`config.mk`:
```
export PLATFORM = ihp-sg13g2
export DESIGN_NAME = msu_sq_sequencer_flat
export DESIGN_NICKNAME = d
export VERILOG_FILES = /design/src/rtl/msu_sq_sequencer_if.sv /design/src/rtl/msu_sq_sequencer.sv /design/src/flat_wrapper.sv
export SDC_FILE = /design/constraint.sdc
export NUM_CORES = 1
export LEC_CHECK = 0
export BUFFER_PORTS_ARGS = -buffer_cell sg13g2_buf_4
export CORE_ASPECT_RATIO = 1.25
export CORE_UTILIZATION = 35
export CTS_BUF_LIST = sg13g2_buf_8
export CTS_CLUSTER_SIZE = 5
export DETAILED_ROUTE_END_ITERATION = 10
export PLACE_DENSITY_LB_ADDON = 0.12
export SYNTH_ARGS = -nofsm -noshare
export SYNTH_HDL_FRONTEND = slang
export SYNTH_SLANG_ARGS = --single-unit
```
`constraint.sdc`:
```
create_clock -name clk -period 4.67 [get_ports clk]
set_input_delay 0.2335 -clock clk [delete_from_list [all_inputs] [get_ports clk]]
set_output_delay 0.2335 -clock clk [all_outputs]
set_load 0.05 [all_outputs]
```
`src/rtl/msu_sq_sequencer_if.sv`:
```
// Job, datapath and result handshake bundle for the squaring-unit sequencer.
// The slave modport is the sequencer's view; the master modport is the environment's.
interface msu_sq_sequencer_if #(
   parameter int unsigned TotalBits = 289,
   parameter int unsigned IterBits  = 64
);

   logic                 start_valid_i;
   logic                 start_ready_o;
   logic [TotalBits-1:0] sq_in_i;
   logic [IterBits-1:0]  iters_i;
   logic                 abort_i;
   logic                 sq_start_o;
   logic [TotalBits-1:0] sq_data_o;
   logic                 sq_valid_i;
   logic [TotalBits-1:0] sq_result_i;
   logic                 out_valid_o;
   logic                 out_ready_i;
   logic [TotalBits-1:0] sq_out_o;
   logic [IterBits-1:0]  iter_cnt_o;
   logic                 busy_o;
   logic                 err_o;

   modport slave (
      input  start_valid_i, sq_in_i, iters_i, abort_i, sq_valid_i, sq_result_i, out_ready_i,
      output start_ready_o, sq_start_o, sq_data_o, out_valid_o, sq_out_o, iter_cnt_o,
             busy_o, err_o
   );

   modport master (
      output start_valid_i, sq_in_i, iters_i, abort_i, sq_valid_i, sq_result_i, out_ready_i,
      input  start_ready_o, sq_start_o, sq_data_o, out_valid_o, sq_out_o, iter_cnt_o,
             busy_o, err_o
   );

endinterface

```
`src/rtl/msu_sq_sequencer.sv`:
```
// Repeated-squaring sequencer: computes x0^(2^T) by launching T squarings on an
// external datapath one at a time, with abort, drain and stray-result error tracking.
module msu_sq_sequencer #(
   parameter int unsigned TotalBits = 289,
   parameter int unsigned IterBits  = 64
) (
   input logic               clk,
   input logic               reset_n,
   msu_sq_sequencer_if.slave bus
);

   typedef enum logic [2:0] {
      IDLE  = 3'd0,
      ISSUE = 3'd1,
      WAIT  = 3'd2,
      DRAIN = 3'd3,
      DONE  = 3'd4
   } stateE;

   stateE                stateQ,    stateNext;
   logic [TotalBits-1:0] valueQ,    valueNext;
   logic [IterBits-1:0]  targetQ,   targetNext;
   logic [IterBits-1:0]  iterCntQ,  iterCntNext;
   logic                 errQ,      errNext;

   // Datapath result is registered on entry, giving the L+2 launch-to-launch cadence.
   logic                 sqValidQ;
   logic [TotalBits-1:0] sqResultQ;

   logic [IterBits-1:0]  iterInc;
   logic                 strayValid;

   assign iterInc    = iterCntQ + IterBits'(1);
   assign strayValid = sqValidQ && ((stateQ == IDLE) || (stateQ == ISSUE) || (stateQ == DONE));

   // State and datapath registers
   always_ff @(posedge clk) begin
      if (!reset_n) begin
         stateQ    <= IDLE;
         valueQ    <= '0;
         targetQ   <= '0;
         iterCntQ  <= '0;
         errQ      <= 1'b0;
         sqValidQ  <= 1'b0;
         sqResultQ <= '0;
      end else begin
         stateQ    <= stateNext;
         valueQ    <= valueNext;
         targetQ   <= targetNext;
         iterCntQ  <= iterCntNext;
         errQ      <= errNext;
         sqValidQ  <= bus.sq_valid_i;
         sqResultQ <= bus.sq_result_i;
      end
   end

   // Next-state and register-update logic
   always_comb begin
      stateNext   = stateQ;
      valueNext   = valueQ;
      targetNext  = targetQ;
      iterCntNext = iterCntQ;
      errNext     = errQ;

      case (stateQ)
         IDLE: begin
            if (bus.start_valid_i) begin
               valueNext   = bus.sq_in_i;
               targetNext  = bus.iters_i;
               iterCntNext = '0;
               errNext     = 1'b0;
               stateNext   = (bus.iters_i == '0) ? DONE : ISSUE;
            end
         end
         ISSUE: begin
            stateNext = bus.abort_i ? IDLE : WAIT;
         end
         WAIT: begin
            if (sqValidQ) begin
               if (bus.abort_i) begin
                  stateNext = IDLE;
               end else begin
                  valueNext   = sqResultQ;
                  iterCntNext = iterInc;
                  stateNext   = (iterInc == targetQ) ? DONE : ISSUE;
               end
            end else if (bus.abort_i) begin
               stateNext = DRAIN;
            end
         end
         DRAIN: begin
            if (sqValidQ) begin
               stateNext = IDLE;
            end
         end
         DONE: begin
            if (bus.out_ready_i) begin
               stateNext = IDLE;
            end
         end
         default: begin
            stateNext = IDLE;
         end
      endcase

      // A result with no launch outstanding is an error, even on an accept cycle.
      if (strayValid) begin
         errNext = 1'b1;
      end
   end

   // Outputs are decodes of registered state; the launch pulse is gated by abort.
   assign bus.start_ready_o = (stateQ == IDLE);
   assign bus.busy_o        = (stateQ != IDLE);
   assign bus.out_valid_o   = (stateQ == DONE);
   assign bus.sq_start_o    = (stateQ == ISSUE) && !bus.abort_i;
   assign bus.sq_data_o     = valueQ;
   assign bus.sq_out_o      = valueQ;
   assign bus.iter_cnt_o    = iterCntQ;
   assign bus.err_o         = errQ;

endmodule
```
`src/flat_wrapper.sv`:
```
// flat-port wrapper written by rule: the top's interface ports become plain ports
module msu_sq_sequencer_flat 
#(
   parameter int unsigned TotalBits = 289,
   parameter int unsigned IterBits  = 64
)
  (clk, reset_n, bus_start_valid_i, bus_sq_in_i, bus_iters_i, bus_abort_i, bus_sq_valid_i, bus_sq_result_i, bus_out_ready_i, bus_start_ready_o, bus_sq_start_o, bus_sq_data_o, bus_out_valid_o, bus_sq_out_o, bus_iter_cnt_o, bus_busy_o, bus_err_o);
  msu_sq_sequencer_if #(.TotalBits(TotalBits), .IterBits(IterBits)) bus_i ();
  input logic clk;
  input logic reset_n;
  input wire logic [$bits(bus_i.start_valid_i)-1:0] bus_start_valid_i;
  input wire logic [$bits(bus_i.sq_in_i)-1:0] bus_sq_in_i;
  input wire logic [$bits(bus_i.iters_i)-1:0] bus_iters_i;
  input wire logic [$bits(bus_i.abort_i)-1:0] bus_abort_i;
  input wire logic [$bits(bus_i.sq_valid_i)-1:0] bus_sq_valid_i;
  input wire logic [$bits(bus_i.sq_result_i)-1:0] bus_sq_result_i;
  input wire logic [$bits(bus_i.out_ready_i)-1:0] bus_out_ready_i;
  output wire logic [$bits(bus_i.start_ready_o)-1:0] bus_start_ready_o;
  output wire logic [$bits(bus_i.sq_start_o)-1:0] bus_sq_start_o;
  output wire logic [$bits(bus_i.sq_data_o)-1:0] bus_sq_data_o;
  output wire logic [$bits(bus_i.out_valid_o)-1:0] bus_out_valid_o;
  output wire logic [$bits(bus_i.sq_out_o)-1:0] bus_sq_out_o;
  output wire logic [$bits(bus_i.iter_cnt_o)-1:0] bus_iter_cnt_o;
  output wire logic [$bits(bus_i.busy_o)-1:0] bus_busy_o;
  output wire logic [$bits(bus_i.err_o)-1:0] bus_err_o;
  assign bus_i.start_valid_i = bus_start_valid_i;
  assign bus_i.sq_in_i = bus_sq_in_i;
  assign bus_i.iters_i = bus_iters_i;
  assign bus_i.abort_i = bus_abort_i;
  assign bus_i.sq_valid_i = bus_sq_valid_i;
  assign bus_i.sq_result_i = bus_sq_result_i;
  assign bus_i.out_ready_i = bus_out_ready_i;
  assign bus_start_ready_o = bus_i.start_ready_o;
  assign bus_sq_start_o = bus_i.sq_start_o;
  assign bus_sq_data_o = bus_i.sq_data_o;
  assign bus_out_valid_o = bus_i.out_valid_o;
  assign bus_sq_out_o = bus_i.sq_out_o;
  assign bus_iter_cnt_o = bus_i.iter_cnt_o;
  assign bus_busy_o = bus_i.busy_o;
  assign bus_err_o = bus_i.err_o;
  msu_sq_sequencer #(.TotalBits(TotalBits), .IterBits(IterBits)) u_core (.clk(clk), .reset_n(reset_n), .bus(bus_i));
endmodule
```
`ihp-sg13g2_excerpts/config.mk`:
```
# Excerpt of ihp-sg13g2/config.mk
# The design's config.mk overrides what is set with ?=.
export DONT_USE_CELLS += \
sg13g2_lgcp_1 \
sg13g2_sighold \
sg13g2_slgcp_1 \
sg13g2_dfrbp_2
export IO_PLACER_V ?= Metal2
export IO_PLACER_H ?= Metal3
export CORE_MARGIN ?= 17.5
export PLACE_DENSITY ?= 0.65
export MIN_ROUTING_LAYER    ?= Metal2
export MAX_ROUTING_LAYER    ?= Metal5
```
`ihp-sg13g2_excerpts/tech.lef`:
```
# Excerpt of ihp-sg13g2/lef/sg13g2_tech.lef
LAYER Metal2
  TYPE ROUTING ;
  DIRECTION VERTICAL ;
  PITCH 0.48 ;
  WIDTH 0.20 ;
END Metal2
LAYER Metal3
  TYPE ROUTING ;
  DIRECTION HORIZONTAL ;
  PITCH 0.42 ;
  WIDTH 0.20 ;
END Metal3
LAYER Metal4
  TYPE ROUTING ;
  DIRECTION VERTICAL ;
  PITCH 0.48 ;
  WIDTH 0.20 ;
END Metal4
LAYER Metal5
  TYPE ROUTING ;
  DIRECTION HORIZONTAL ;
  PITCH 0.42 ;
  WIDTH 0.20 ;
END Metal5
# Excerpt of ihp-sg13g2/lef/sg13g2_stdcell.lef
SITE CoreSite
  CLASS CORE ;
  SIZE 0.48 BY 3.78 ;
END CoreSite
```
`ihp-sg13g2_excerpts/setRC.tcl`:
```
# Excerpt of ihp-sg13g2/setRC.tcl
# kohm/um and pF/um, for estimates until the routed wires are extracted.
set_layer_rc -layer Metal2 -resistance 2.53519E-03 -capacitance 1.69121E-04
set_layer_rc -layer Metal3 -resistance 1.54329E-03 -capacitance 1.82832E-04
set_layer_rc -layer Metal4 -resistance 6.31424E-04 -capacitance 1.66454E-04
set_layer_rc -layer Metal5 -resistance 6.84051E-04 -capacitance 8.57431E-05
set_wire_rc -signal -resistance 2.07259E-03 -capacitance 1.73072E-04
set_wire_rc -clock -resistance 2.48603E-03 -capacitance 1.44812E-04
```
`ihp-sg13g2_excerpts/cells.lib`:
```
/* An excerpt, not the whole library; the values are those that the flow read. It holds, for a
   selection of cell families, the type with the most instances after synthesis of run 1. Some cells
   of the worst setup path after synthesis of run 1 are included. Some of that path's arcs have
   their delay table, in full. Everything else is left out. */
/* ihp-sg13g2/lib/sg13g2_stdcell_typ_1p20V_25C.lib */
library (sg13g2_stdcell_typ_1p20V_25C) {
  delay_model : table_lookup;
  capacitive_load_unit (1,pf);
  leakage_power_unit : "1pW";
  time_unit : "1ns";
  voltage_unit : "1V";
  nom_temperature : 25;
  nom_voltage : 1.2;
  operating_conditions (sg13g2_stdcell_typ_1p20V_25C) {
    process : 1;
    temperature : 25;
    voltage : 1.2;
  }
  lu_table_template (TIMING_DELAY_7x7ds1) {
    variable_1 : input_net_transition;
    variable_2 : total_output_net_capacitance;
  }
  cell (sg13g2_a21oi_1) {
    area : 9.072;
    cell_leakage_power : 114.477;
    pin (Y) {
      direction : "output";
      function : "!((A1*A2)+B1)";
    }
    pin (A1) {
      direction : "input";
      capacitance : 0.00301392;
    }
    pin (A2) {
      direction : "input";
      capacitance : 0.00304949;
    }
    pin (B1) {
      direction : "input";
      capacitance : 0.00287829;
    }
  }
  cell (sg13g2_and4_1) {
    area : 14.5152;
    pin (X) {
      direction : "output";
      function : "(A*B*C*D)";
      timing () {
        related_pin : "C";
        timing_sense : positive_unate;
        timing_type : combinational;
        cell_rise (TIMING_DELAY_7x7ds1) {
          index_1 ("0.0186, 0.0966, 0.174, 0.3294, 0.6408, 1.263, 2.5074");
          index_2 ("0.001, 0.0234, 0.039, 0.0648, 0.108, 0.18, 0.3");
          values ( \
            "0.135677, 0.218892, 0.264012, 0.336482, 0.456441, 0.65585, 0.988265", \
            "0.163985, 0.247489, 0.292928, 0.36531, 0.48539, 0.684994, 1.01794", \
            "0.185561, 0.270213, 0.315775, 0.388469, 0.508559, 0.708161, 1.04128", \
            "0.219531, 0.307341, 0.353256, 0.42628, 0.546785, 0.74646, 1.07889", \
            "0.270197, 0.363509, 0.410133, 0.483019, 0.603446, 0.803371, 1.13614", \
            "0.337828, 0.445484, 0.495133, 0.56716, 0.688023, 0.887675, 1.21953", \
            "0.431613, 0.562597, 0.6174, 0.694354, 0.817206, 1.01706, 1.35046" \
          );
        }
      }
    }
    pin (A) {
      direction : "input";
      capacitance : 0.00236977;
    }
    pin (B) {
      direction : "input";
      capacitance : 0.00249579;
    }
    pin (C) {
      direction : "input";
      capacitance : 0.00249119;
    }
    pin (D) {
      direction : "input";
      capacitance : 0.00249915;
    }
  }
  cell (sg13g2_buf_1) {
    area : 7.2576;
    cell_leakage_power : 110.317;
    pin (X) {
      direction : "output";
      function : "A";
    }
    pin (A) {
      direction : "input";
      capacitance : 0.00226339;
    }
  }
  cell (sg13g2_dfrbpq_1) {
    area : 48.9888;
    cell_leakage_power : 510.516;
    pin (Q) {
      direction : "output";
      function : "IQ";
    }
    pin (CLK) {
      direction : "input";
      capacitance : 0.00276968;
    }
    pin (D) {
      direction : "input";
      capacitance : 0.00141962;
    }
    pin (RESET_B) {
      direction : "input";
      capacitance : 0.00508666;
    }
    ff (IQ,IQN) {
      clear : "RESET_B'";
      clocked_on : "CLK";
      next_state : "D";
    }
  }
  cell (sg13g2_nand2_1) {
    area : 7.2576;
    cell_leakage_power : 81.2456;
    pin (Y) {
      direction : "output";
      function : "!(A*B)";
    }
    pin (A) {
      direction : "input";
      capacitance : 0.00288593;
    }
    pin (B) {
      direction : "input";
      capacitance : 0.00297812;
    }
  }
  cell (sg13g2_nand4_1) {
    area : 10.8864;
    pin (Y) {
      direction : "output";
      function : "!(A*B*C*D)";
      timing () {
        related_pin : "D";
        timing_sense : negative_unate;
        timing_type : combinational;
        cell_fall (TIMING_DELAY_7x7ds1) {
          index_1 ("0.0186, 0.0966, 0.174, 0.3294, 0.6408, 1.263, 2.5074");
          index_2 ("0.001, 0.0234, 0.039, 0.0648, 0.108, 0.18, 0.3");
          values ( \
            "0.0829563, 0.26089, 0.383439, 0.585524, 0.924268, 1.4886, 2.429", \
            "0.108794, 0.289985, 0.412895, 0.615797, 0.954387, 1.51909, 2.45905", \
            "0.1265, 0.313436, 0.436884, 0.639755, 0.978807, 1.54337, 2.48389", \
            "0.15249, 0.354015, 0.480567, 0.684932, 1.02435, 1.58912, 2.53059", \
            "0.187634, 0.422377, 0.557601, 0.77073, 1.11463, 1.68012, 2.62139", \
            "0.228723, 0.531543, 0.685669, 0.918641, 1.28188, 1.86062, 2.80524", \
            "0.284925, 0.693449, 0.885356, 1.15815, 1.56272, 2.18255, 3.1595" \
          );
        }
      }
    }
    pin (A) {
      direction : "input";
      capacitance : 0.00287103;
    }
    pin (B) {
      direction : "input";
      capacitance : 0.00301034;
    }
    pin (C) {
      direction : "input";
      capacitance : 0.00302907;
    }
    pin (D) {
      direction : "input";
      capacitance : 0.00299934;
    }
  }
  cell (sg13g2_nor2_1) {
    area : 7.2576;
    cell_leakage_power : 82.9235;
    pin (Y) {
      direction : "output";
      function : "!(A+B)";
    }
    pin (A) {
      direction : "input";
      capacitance : 0.00304068;
    }
    pin (B) {
      direction : "input";
      capacitance : 0.00291906;
    }
  }
}
```
=== The excerpt's cells in the synthesized netlist of run 1 ===
{| class="wikitable"
|+ Instances and area
! cell type !! count !! total area (µm²)
|-
| a21oi_1 || 714 || 6477.4
|-
| dfrbpq_1 || 711 || 34831.0
|-
| nand2_1 || 693 || 5029.5
|-
| buf_1 || 588 || 4267.5
|-
| nor2_1 || 391 || 2837.7
|-
| nand4_1 || 53 || 577.0
|-
| and4_1 || 16 || 232.2
|-
| other types (30) || 888 || 9686.1
|-
| all cells || 4054 || 63938.4
|}

=== Worst setup path after synthesis of run 1, arc by arc ===
OpenSTA, ideal clock, no wires.

* Path type: flip-flop to flip-flop
* Clock arrival at the launching flip-flop: 0.0000 ns

{| class="wikitable"
|+ Arc by arc
! cell type !! pins !! transitions !! input transition (ns) !! fanout !! output load (pF) !! arc delay (ns) !! arrival at the output (ns)
|-
| dfrbpq_1 || CLK -> Q || rise -> rise || 0.0000 || 2 || 0.0587 || 0.3107 || 0.3107
|-
| buf_8 || A -> X || rise -> rise || 0.2446 || 7 || 0.0206 || 0.1427 || 0.4534
|-
| and4_1 || C -> X || rise -> rise || 0.0345 || 1 || 0.0087 || 0.1701 || 0.6235
|-
| buf_8 || A -> X || rise -> rise || 0.0630 || 6 || 0.0178 || 0.0840 || 0.7075
|-
| nand4_1 || D -> Y || rise -> fall || 0.0245 || 3 || 0.0139 || 0.1878 || 0.8953
|-
| nor4_2 || B -> Y || fall -> rise || 0.1891 || 1 || 0.0087 || 0.1981 || 1.0934
|-
| buf_8 || A -> X || rise -> rise || 0.1524 || 8 || 0.0256 || 0.1214 || 1.2147
|-
| and3_2 || C -> X || rise -> rise || 0.0324 || 1 || 0.0087 || 0.1453 || 1.3600
|-
| buf_8 || A -> X || rise -> rise || 0.0452 || 3 || 0.0123 || 0.0732 || 1.4332
|-
| xnor2_1 || A -> Y || rise -> rise || 0.0210 || 1 || 0.0031 || 0.0803 || 1.5135
|-
| nand4_1 || B -> Y || rise -> fall || 0.0645 || 1 || 0.0023 || 0.0968 || 1.6103
|-
| or4_1 || D -> X || fall -> fall || 0.0706 || 2 || 0.0050 || 0.1736 || 1.7839
|-
| or4_1 || D -> X || fall -> fall || 0.0485 || 1 || 0.0033 || 0.1595 || 1.9433
|-
| o21ai_1 || A1 -> Y || fall -> rise || 0.0432 || 1 || 0.0014 || 0.0787 || 2.0221
|}

* Arrival time: 2.0221 ns
* Data required time: 4.5416 ns
* Path slack: 2.5195 ns

==> results.md, run 1 <==
* Max-fanout violation count at 1
* Crit-path most repeated cell: nor4_1
* DR iter-0 viols at 1932
* Syn. warnings at 1
* Core box area at 182000 µm²
* Vias per cell at 5.27
* Clock skew at 0.0303 ns
* Compound-cell area share of the yosys netlist at 12.0%
* H-tree Lvls at 5
* Initial Util at 35.2%
* Buf/Inv on CP at 1
* Worst EP required at 4.98 ns
* Worst Tran Pin Value at 0.581 ns
* Fill cells at 9923
* Final setup fails at 0
* Fin crit share at 59.1%
* DRT Pass-1 Iters at 5
* Global route overflow at 0
* Layout cell share with drive strength beyond 1 at 23.1%
* Total GRT Usage at 12.9%
* Leakage at 5930 nW
* Top-Level Pins at 1295
* Slew HR at 76.8%
* Worst path cell trace: and4_1 > nand4_1 > buf_1 > nor4_1 > xnor2_1 > nor4_1 > and4_1 > nand4_1 > nor4_1 > a21oi_1
* Metal4 wire length at 5970 µm
* Top post-synthesis cells by area: dfrbpq_1, a21oi_1, nand2_1, buf_1, and2_1
* Simple-Gate Fraction of Synth Area at 22.5%
* CP startpoint: u_core.bus.iter_cnt_o[1]$_SDFFE_PN0P_
* Remaining DRCs at 0
* Post-synthesis sequential area ratio at 54.5%
* Die area at 214000 µm²
* Commonest cells post-synth: a21oi_1, dfrbpq_1, nand2_1, buf_1, nor2_1
* Hold Path Class: primary input to flip-flop
* Largest net degree at the start of global routing at 17
* Worst path top cell family by delay: simple AND/OR/NAND/NOR gates
* Critical Path Start Type: flip-flop
* Area Overhead vs Synth at 57.0%
* DP Area at 85100 µm²
* Cts bufs inserted at 192
* PwrDens at 201 nW/µm²
* Clock sink count at 711
* Die H at 513 µm
* Crit path kind: flip-flop to flip-flop
* Deepest clock path buffer count at 4
* Hold Slack at 0.0564 ns
* Top FF cell, synth: dfrbpq_1
* CP peak stage delay at 0.33 ns
* Yosys top cell area share at 54.5%
* Mux cell area share after synthesis at 0.312%
* Largest family of logic cells by synthesized area: simple AND/OR/NAND/NOR gates
* Final min period at 2.76 ns
* Status: complete, but fails checks
* XOR/XNOR Fraction of Synth Area at 1.70%
* Synthesized flop and latch total at 711
* First-pass GRT wire length at 308000 µm
* Metal3 wire length at 105000 µm
* Vias in the first global route at 36400
* Final setup TNS at 0 ns
* Post-synthesis cell area at 63900 µm²
* Reg2reg start: u_core.bus.iter_cnt_o[1]$_SDFFE_PN0P_
* Antenna viol nets, final at 0
* Final Slew Violations at 0
* Most numerous cell in the Yosys netlist: a21oi_1
* Syn Inst Count at 4054
* CP max stage cell: and4_1
* Tap cells at 0
* Avg Cell Area, Syn at 15.8 µm²
* Clock latency on the worst-skew pair at 0.47 ns
* Routed WL per cell at 33.2 µm
* Die Span X at 417 µm
* WL Metal2 at 109000 µm
* Peak supply drop at 5.90 mV
* Unique masters post-synth at 37
* # rows at 126
* Final WL at 220000 µm
* Clock Pin Slew Worst Setup and Hold Paths at 0.03 ns
* Largest fanout on the critical path at 8
* Unrepaired setup endpoints after global routing: no
* Peak Freq at 0.362 GHz
* CTS tree: done
* Yosys top cell by area: dfrbpq_1
* CP arrival at 3.07 ns
* Root Driver: buf_8
* Fin util at 55.2%
* Routed vias at 35000
* Final HPWL DP at 181000 µm
* Failing checks: fanout limit
* Port Buffer Count at 1294
* Final instance area at 100000 µm²
* Worst hold start: bus_sq_in_i[152]
* Crit. End Element: flip-flop
* Antenna violations before repair at 6
* RD Place Congestion at 0.658
* Nets at 7264
* Final Hold Viols at 0
* MaxCap Viol Count at 0
## worst register-to-register path, stage delays in order (launching register included)
cell and delay (ns):
dfrbpq_1 0.26, and4_1 0.33, nand4_1 0.33, buf_1 0.21, nor4_1 0.26, xnor2_1 0.13
nor4_1 0.27, and4_1 0.22, nand4_1 0.18, nor4_1 0.31, a21oi_1 0.12
## state kept, by name, summed over array words and instances, names as in the netlist
| signal | flops |
|---|---|
| u_core.bus.iter_cnt_o | 64 |
| u_core.bus.sq_data_o | 289 |
| u_core.bus.err_o | 1 |
| u_core.stateQ | 3 |
| u_core.sqValidQ | 1 |
| u_core.targetQ | 64 |
| u_core.sqResultQ | 289 |
## cell usage in the layout, fill, tap and decap left out, types with 27 or more instances in the layout
master,n
and2_1,313
dfrbpq_1,711
dlygate4sd3_1,635
xor2_1,28
o21ai_1,74
nand4_1,53
nor4_1,36
tiehi,711
inv_1,32
buf_1,393
a21oi_1,714
xnor2_1,47
nand3_1,96
nand2_1,693
nor3_1,34
nor2_1,391
buf_8,208
buf_4,1294
a22oi_1,27
## routing by layer
layer / GRT usage (%) / up-vias / part of all wire, %
Metal1: - / 18100 / -
Metal2: 29.6 / 16100 / 50
Metal3: 22.1 / 765 / 48
Metal4: 0.331 / 14 / 2.7
Metal5: 0.0544 / - / 0.13
## final cells by class
cell class | count | area [µm²] | share of cell area, %
Antenna cell | 1 | 5.44 | 0.00542
Inverter | 31 | 169 | 0.168
Timing Repair Buffer | 2323 | 32000 | 31.9
Clock buffer | 208 | 4910 | 4.89
Clock inverter | 1 | 5.44 | 0.00542
Tie cell | 711 | 5160 | 5.14
Sequential cell | 711 | 34800 | 34.7
Multi-Input combinational cell | 2646 | 23300 | 23.2
## per-stage QoR
step | setup slack [ns] | total power [mW] | cells
floorplan | 2.52 | 12.5 | 4764
global placement | 2.00 | 14.6 | 5787
detailed placement | 1.94 | 14.7 | 5787
CTS | 1.89 | 20.2 | 6627
global route | 1.69 | 21.0 | 6632
finish | 1.91 | 20.2 | 6632
## cell families (layout without fill, tap and decap cells)
group | Yosys count | after routing
other cells | 1 | 712
simple gates | 1727 | 1727
mux | 11 | 11
flops | 711 | 711
buf+inv | 696 | 2563
compound gates | 833 | 833
xor+xnor | 75 | 75
## final timing paths
path | end | depth (start not counted) | slack [ns]
min | u_core.bus.sq_data_o[152]$_SDFFE_PN0P_ | 5 | 0.06
max reg2reg | u_core.stateQ[0]$_SDFFE_PN0P_ | 10 | 1.91
max | u_core.stateQ[0]$_SDFFE_PN0P_ | 10 | 1.91
min reg2reg | u_core.targetQ[61]$_SDFFE_PN0P_ | 2 | 0.31
## report_power, final
group	switching, mW	internal, mW
Combinational	3.35	2.03
Sequential	0.498	9.13
Clock	1.94	3.26
Total	5.79	14.4
## repair_timing
action,4_1_cts,5_1_grt
hold buffers,631,4
setup buffers,0,0
endpoints found under the hold margin,628,4
gates resized for setup,0,0
Power figures use the tool's default switching activity.
==> inputs of run 2 (changes only) <==
- clock period: 4.67 -> 2.8 ns (I/O delays scaled with it)
==> results.md, run 2 (same netlist as run 1, synthesis figures left out) <==
* CP arrival at 2.80 ns (-0.27 ns)
* First-pass GRT wire length at 310000 µm (+0.57%)
* WL Metal2 at 111000 µm (+1.4%)
* CP peak stage delay at 0.36 ns (+0.03 ns)
* Area taken by multi-input logic gates at 23300 µm² (unchanged)
* Fin crit share at 88.5% (+29 points)
* # rows at 126 (unchanged)
* Die H at 513 µm (unchanged)
* Crit path kind: flip-flop to flip-flop
* Vias in the first global route at 36700 (+0.74%)
* Clock sink count at 711 (unchanged)
* H-tree Lvls at 5 (unchanged)
* CP max stage cell: nor4_2
* Final instance area at 101000 µm² (+0.58%)
* Worst path top cell family by delay: simple AND/OR/NAND/NOR gates
* FF/Latch Area at 34800 µm² (unchanged)
* MaxCap Viol Count at 0 (unchanged)
* Area Overhead vs Synth at 58.0%
* RD Place Congestion at 0.652 (-1.0%)
* Nets at 7304 (+0.55%)
* Worst path cell trace: and4_1 > nand4_1 > nor4_2 > buf_1 > nand3_1 > mux2_1 > a22oi_1 > or4_1 > or4_1 > o21ai_1
* Core box area at 182000 µm² (unchanged)
* Worst EP required at 3.12 ns (-1.86 ns)
* Hold Path Class: primary input to flip-flop
* Antenna violations before repair at 6 (unchanged)
* Critical Path Start Type: flip-flop
* Hold depth at 3 (-2)
* Buf/Inv on CP at 1 (unchanged)
* Port Buffer Count at 1294 (unchanged)
* Fill cells at 9963 (+0.40%)
* Metal3 wire length at 105000 µm (+0.18%)
* Dpl ws at 0.373 ns (-1.56 ns)
* Final Slew Violations at 0 (unchanged)
* Total GRT Usage at 13.0% (+0.10 points)
* Crit. End Element: flip-flop
* Leading cell type in the layout, fill and taps excluded: buf_4
* Tap cells at 0 (unchanged)
* Post-route setup slack at 0.323 ns (-1.59 ns)
* Global route overflow at 0 (unchanged)
* DRT Pass-1 Iters at 5 (unchanged)
* Routed WL per cell at 33.3 µm (+0.34%)
* Final min period at 2.48 ns (-0.281 ns)
* Crit-path most repeated cell: or4_1
* Metal4 wire length at 6450 µm (+8.0%)
* Reg2Reg Depth at 10 (unchanged)
* Peak Freq at 0.404 GHz (+11%)
* Die Span X at 417 µm (unchanged)
* Routed vias at 35100 (+0.29%)
* CTS tree: done
* Most frequent cells in the layout: buf_4, a21oi_1, dfrbpq_1, tiehi, nand2_1
* Peak supply drop at 11.3 mV (+92%)
* Final setup TNS at 0 ns (unchanged)
* Final Hold Viols at 0 (unchanged)
* Final WL at 222000 µm (+0.94%)
* Top-Level Pins at 1295 (unchanged)
* Max-fanout violation count at 1 (unchanged)
* Root Driver: buf_8
* Clock skew at 0.0190 ns (-0.0113 ns)
* Final HPWL DP at 183000 µm (+1.1%)
* Status: complete, but fails checks
* Slew HR at 76.1% (-0.76 points)
* Deepest clock path buffer count at 4 (unchanged)
* DP Area at 85400 µm² (+0.34%)
* Failing checks: fanout limit
* Largest net degree at the start of global routing at 17 (unchanged)
* Vias per cell at 5.26 (-0.31%)
* Initial Util at 35.2% (unchanged)
* DP Cell Count at 5809 (+0.38%)
* PwrDens at 335 nW/µm² (+66%)
* CP Depth at 10 (unchanged)
* # Post-CTS Setup Buffers at 0 (unchanged)
* Remaining DRCs at 0 (unchanged)
* Leakage at 5900 nW (-0.65%)
* Worst Tran Pin Value at 0.600 ns (+0.0192 ns)
* Clock latency on the worst-skew pair at 0.46 ns (about the same)
* Cts bufs inserted at 192 (unchanged)
* Pwr Total at 33.9 mW (+67%)
* DR iter-0 viols at 1801 (-6.8%)
* Unrepaired setup endpoints after global routing: no
* Non-filler instance count after layout at 6672 (+0.60%)
* Clock Pin Slew Worst Setup and Hold Paths at 0.03 ns (about the same)
* Final setup fails at 0 (unchanged)
* Die area at 214000 µm² (unchanged)
* Largest fanout on the critical path at 7 (-1)
* Antenna viol nets, final at 0 (unchanged)
* Layout cell share with drive strength beyond 1 at 23.3% (+0.21 points)
run 2: cell count changes in the layout (fill, tap and decap cells not counted):
cell,previous run,this run
dlygate4sd3_1,635,653
buf_2,1,16
buf_8,208,213
buf_4,1294,1297
buf_1,393,392
run 2: tightest hold or removal path, delay by kind of cell:
family	cells	cell delay [ns]
buf+inv	2	0.26
simple gates	1	0.09
run 2: worst paths after layout:
| kind | from | to | slack (ns) |
|---|---|---|---|
| max | u_core.bus.iter_cnt_o[22]$_SDFFE_PN0P_ | u_core.stateQ[2]$_SDFFE_PN0P_ | 0.32 |
| max reg2reg | u_core.bus.iter_cnt_o[22]$_SDFFE_PN0P_ | u_core.stateQ[2]$_SDFFE_PN0P_ | 0.32 |
| min | reset_n | u_core.sqResultQ[64]$_SDFF_PN0_ | 0.08 |
| min reg2reg | u_core.targetQ[61]$_SDFFE_PN0P_ | u_core.targetQ[61]$_SDFFE_PN0P_ | 0.31 |
run 2: per-layer routing:
metal / vias to the layer above / track usage, % / share of wire, %
Metal2: 16200 / 29.8 / 50
Metal5: - / 0 / 0.052
Metal3: 739 / 22.3 / 47
Metal1: 18200 / - / -
Metal4: 18 / 0.434 / 2.9
run 2: final cells by class:
class,count,area share [%]
inverters,31,0.167
repair buffers,2363,32.3
flip-flops and latches,711,34.5
clock buffers,208,4.86
diodes,1,0.00539
tie cells,711,5.11
clock inverters,1,0.00539
multi-input cells,2646,23.1
run 2: repair_timing:
action | in CTS | in global routing
endpoints found under the hold margin | 645 | 0
hold buffers | 653 | 0
gates resized for setup | 0 | 0
run 2: power breakdown:
part	switching [mW]	internal, mW	total (mW)
Sequential	0.835	15.2	16.1
Combinational	5.64	3.47	9.11
Clock	3.23	5.45	8.68
Total	9.70	24.2	33.9
run 2: stage by stage:
stage	utilization, %	hold slack (ns)
6_report	55.6	0.0753
5_1_grt	55.6	0.00110
4_1_cts	55.6	0.00171
3_5_place_dp	47.0	0.296
3_3_place_gp	47.0	0.296
2_1_floorplan	-	0.227
==> inputs of run 3 (changes only) <==
- CTS_BUF_LIST: sg13g2_buf_8 -> not set
==> results.md, run 3 (same netlist as run 1, synthesis figures left out) <==
* Status: complete, but fails checks
* Failing checks: fanout limit
* # rows at 126 (unchanged)
* Routed vias at 35200 (+0.39%)
* Antenna viol nets, final at 0 (unchanged)
* Core box area at 182000 µm² (unchanged)
* Largest net degree at the start of global routing at 17 (unchanged)
* Clock skew at 0.0134 ns (-0.00559 ns)
* Slew HR at 75.8% (-0.28 points)
* Buf/Inv on CP at 2 (+1)
* Hold Slack at 0.0809 ns (+0.00560 ns)
* Remaining DRCs at 0 (unchanged)
* Layout cell share with drive strength beyond 1 at 23.3% (about the same)
* CP max stage cell: nor4_2
* Vias in the first global route at 36900 (+0.46%)
* Crit path kind: flip-flop to flip-flop
* Die Span X at 417 µm (unchanged)
* Die area at 214000 µm² (unchanged)
* Worst Tran Pin Value at 0.607 ns (+0.00702 ns)
* DP Cell Count at 5809 (unchanged)
* Worst path top cell family by delay: simple AND/OR/NAND/NOR gates
* Largest fanout on the critical path at 8 (+1)
* Reg2reg start: u_core.bus.iter_cnt_o[19]$_SDFFE_PN0P_
* Root Driver: buf_16
* Metal3 wire length at 105000 µm (+0.49%)
* # Post-CTS Setup Buffers at 0 (unchanged)
* Unrepaired setup endpoints after global routing: no
* Peak Freq at 0.403 GHz (about the same)
* Clk pwr share at 37.2% (+12 points)
* Crit. End Element: flip-flop
* Most frequent cells in the layout: buf_4, a21oi_1, dfrbpq_1, tiehi, nand2_1
* Post-cts sizing count at 0 (unchanged)
* CTS tree: done
* Routed WL per cell at 33.5 µm (+0.79%)
* CP arrival at 2.75 ns (-0.05 ns)
* Area Overhead vs Synth at 64.9%
* Port Buffer Count at 1294 (unchanged)
* Clock sink count at 711 (unchanged)
* Clock latency on the worst-skew pair at 0.41 ns (-0.05 ns)
* MaxCap Viol Count at 0 (unchanged)
* Flop pwr share at 40.1% (-7.4 points)
* Antenna violations before repair at 7 (+1)
* Hold Path Class: primary input to flip-flop
* Worst hold start: bus_sq_in_i[218]
* WL Metal2 at 111000 µm (+0.56%)
* Vias per cell at 5.28 (+0.44%)
* H-tree Lvls at 5 (unchanged)
* Fill cells at 9509 (-4.6%)
* DR iter-0 viols at 1802 (+0.056%)
* Register-to-register setup slack at 0.32 ns (about the same)
* RD Place Congestion at 0.652 (unchanged)
* Worst Hold End: u_core.bus.sq_data_o[218]$_SDFFE_PN0P_
* Critical Path Start Type: flip-flop
* Reg2Reg Depth at 11 (+1)
* Worst path cell trace: and4_1 > nand4_1 > buf_1 > buf_1 > nor4_2 > mux2_1 > a22oi_1 > nand4_1 > nor4_2 > nand3_1 > o21ai_1
* Non-filler instance count after layout at 6669 (-0.045%)
* Die H at 513 µm (unchanged)
* Final setup TNS at 0 ns (unchanged)
* Initial Util at 35.2% (unchanged)
* Final min period at 2.48 ns (+0.000857 ns)
* Cts bufs inserted at 192 (unchanged)
* Worst EP required at 3.07 ns (-0.05 ns)
* CP peak stage delay at 0.33 ns (-0.03 ns)
* Nets at 7301 (-0.041%)
* Final HPWL DP at 183000 µm (unchanged)
* Final Hold Viols at 0 (unchanged)
* Leakage at 5780 nW (-1.9%)
* Net switching power at 10.7 mW (+10%)
* Terminus of the critical flop-to-flop path: u_core.stateQ[2]$_SDFFE_PN0P_
* Max-fanout violation count at 1 (unchanged)
* Internal Power at 29.5 mW (+22%)
* Top-Level Pins at 1295 (unchanged)
* Metal4 wire length at 6970 µm (+8.0%)
* Total GRT Usage at 13.1% (+0.11 points)
* Peak supply drop at 13.1 mV (+16%)
* Clock Pin Slew Worst Setup and Hold Paths at 0.02 ns (about the same)
* First-pass GRT wire length at 312000 µm (+0.85%)
* PwrDens at 381 nW/µm² (+14%)
* DRT Pass-1 Iters at 5 (unchanged)
* Tap cells at 0 (unchanged)
* Comb power frac at 22.7% (-4.2 points)
* Final Slew Violations at 0 (unchanged)
* Fin crit share at 88.5% (about the same)
* Deepest clock path buffer count at 4 (unchanged)
* Hold depth at 5 (+2)
* Final setup fails at 0 (unchanged)
* Leading cell type in the layout, fill and taps excluded: buf_4
* Global route overflow at 0 (unchanged)
* Final WL at 224000 µm (+0.75%)
* Switching share of power at 26.6% (-2.0 points)
run 3: changes by cell type in the layout (fill, tap and decap cells not counted), sizes merged:
cell	delta
dlygate4sd3	-3
run 3: stage by stage:
step	setup WS [ns]	power (mW)	utilization (%)	cell area, µm²
global route	0.121	41.4	58.0	105000
global placement	0.375	24.5	47.0	85400
floorplan	0.650	20.9	-	69100
finish	0.322	40.2	58.0	105000
detailed placement	0.373	24.6	47.0	85400
CTS	0.341	40.2	58.0	105000
run 3: worst max-delay path by stage:
stage / startpoint / endpoint / slack (ns) / cells past startpoint
6_report: u_core.bus.iter_cnt_o[19]$_SDFFE_PN0P_ / u_core.stateQ[2]$_SDFFE_PN0P_ / 0.32 / 11
3_5_place_dp: u_core.bus.iter_cnt_o[19]$_SDFFE_PN0P_ / u_core.stateQ[2]$_SDFFE_PN0P_ / 0.37 / 11
3_3_place_gp: u_core.bus.iter_cnt_o[23]$_SDFFE_PN0P_ / u_core.stateQ[2]$_SDFFE_PN0P_ / 0.37 / 10
2_1_floorplan: u_core.bus.iter_cnt_o[43]$_SDFFE_PN0P_ / u_core.stateQ[2]$_SDFFE_PN0P_ / 0.65 / 13
4_1_cts: u_core.bus.iter_cnt_o[19]$_SDFFE_PN0P_ / u_core.stateQ[2]$_SDFFE_PN0P_ / 0.34 / 11
5_1_grt: u_core.bus.iter_cnt_o[19]$_SDFFE_PN0P_ / u_core.stateQ[2]$_SDFFE_PN0P_ / 0.12 / 11
run 3: timing repair:
action | 4_1_cts | 5_1_grt
endpoints found under the hold margin | 644 | 0
endpoints found under the setup margin | 0 | 0
hold buffers | 650 | 0
run 3: final cells by class:
type | count | area [µm²] | share of cell area, %
clock inverter | 1 | 5.44 | 0.00516
sequential | 711 | 34800 | 33.0
clock buffer | 208 | 9410 | 8.93
multi-input combinational | 2646 | 23300 | 22.1
antenna | 1 | 5.44 | 0.00516
timing repair buffer | 2360 | 32500 | 30.9
tie | 711 | 5160 | 4.89
inverter | 31 | 169 | 0.160
run 3: worst min-delay path: cells and delay by family:
kind / cells / cell delay (ns)
AND/OR/NAND/NOR: 2 / 0.07
AO/OA/AOI/OAI: 2 / 0.18
buffers and inverters: 1 / 0.06
run 3: power groups by stage:
| stage | Combinational (mW) | Sequential, mW | Clock, mW |
|---|---|---|---|
| after floorplan | 4.03 | 16.9 | 0 |
| after global placement | 8.36 | 16.2 | 0 |
| after detailed placement | 8.39 | 16.2 | 0 |
| after CTS | 9.08 | 16.1 | 15.0 |
| after global routing | 9.73 | 16.2 | 15.5 |
| final | 9.12 | 16.1 | 15.0 |
run 3: per-layer routing:
metal / track usage, % / share of wire (%) / vias up
Metal1: - / - / 18200
Metal2: 30.2 / 50 / 16300
Metal3: 22.3 / 47 / 737
Metal4: 0.507 / 3.1 / 19
Metal5: 0 / 0.054 / -
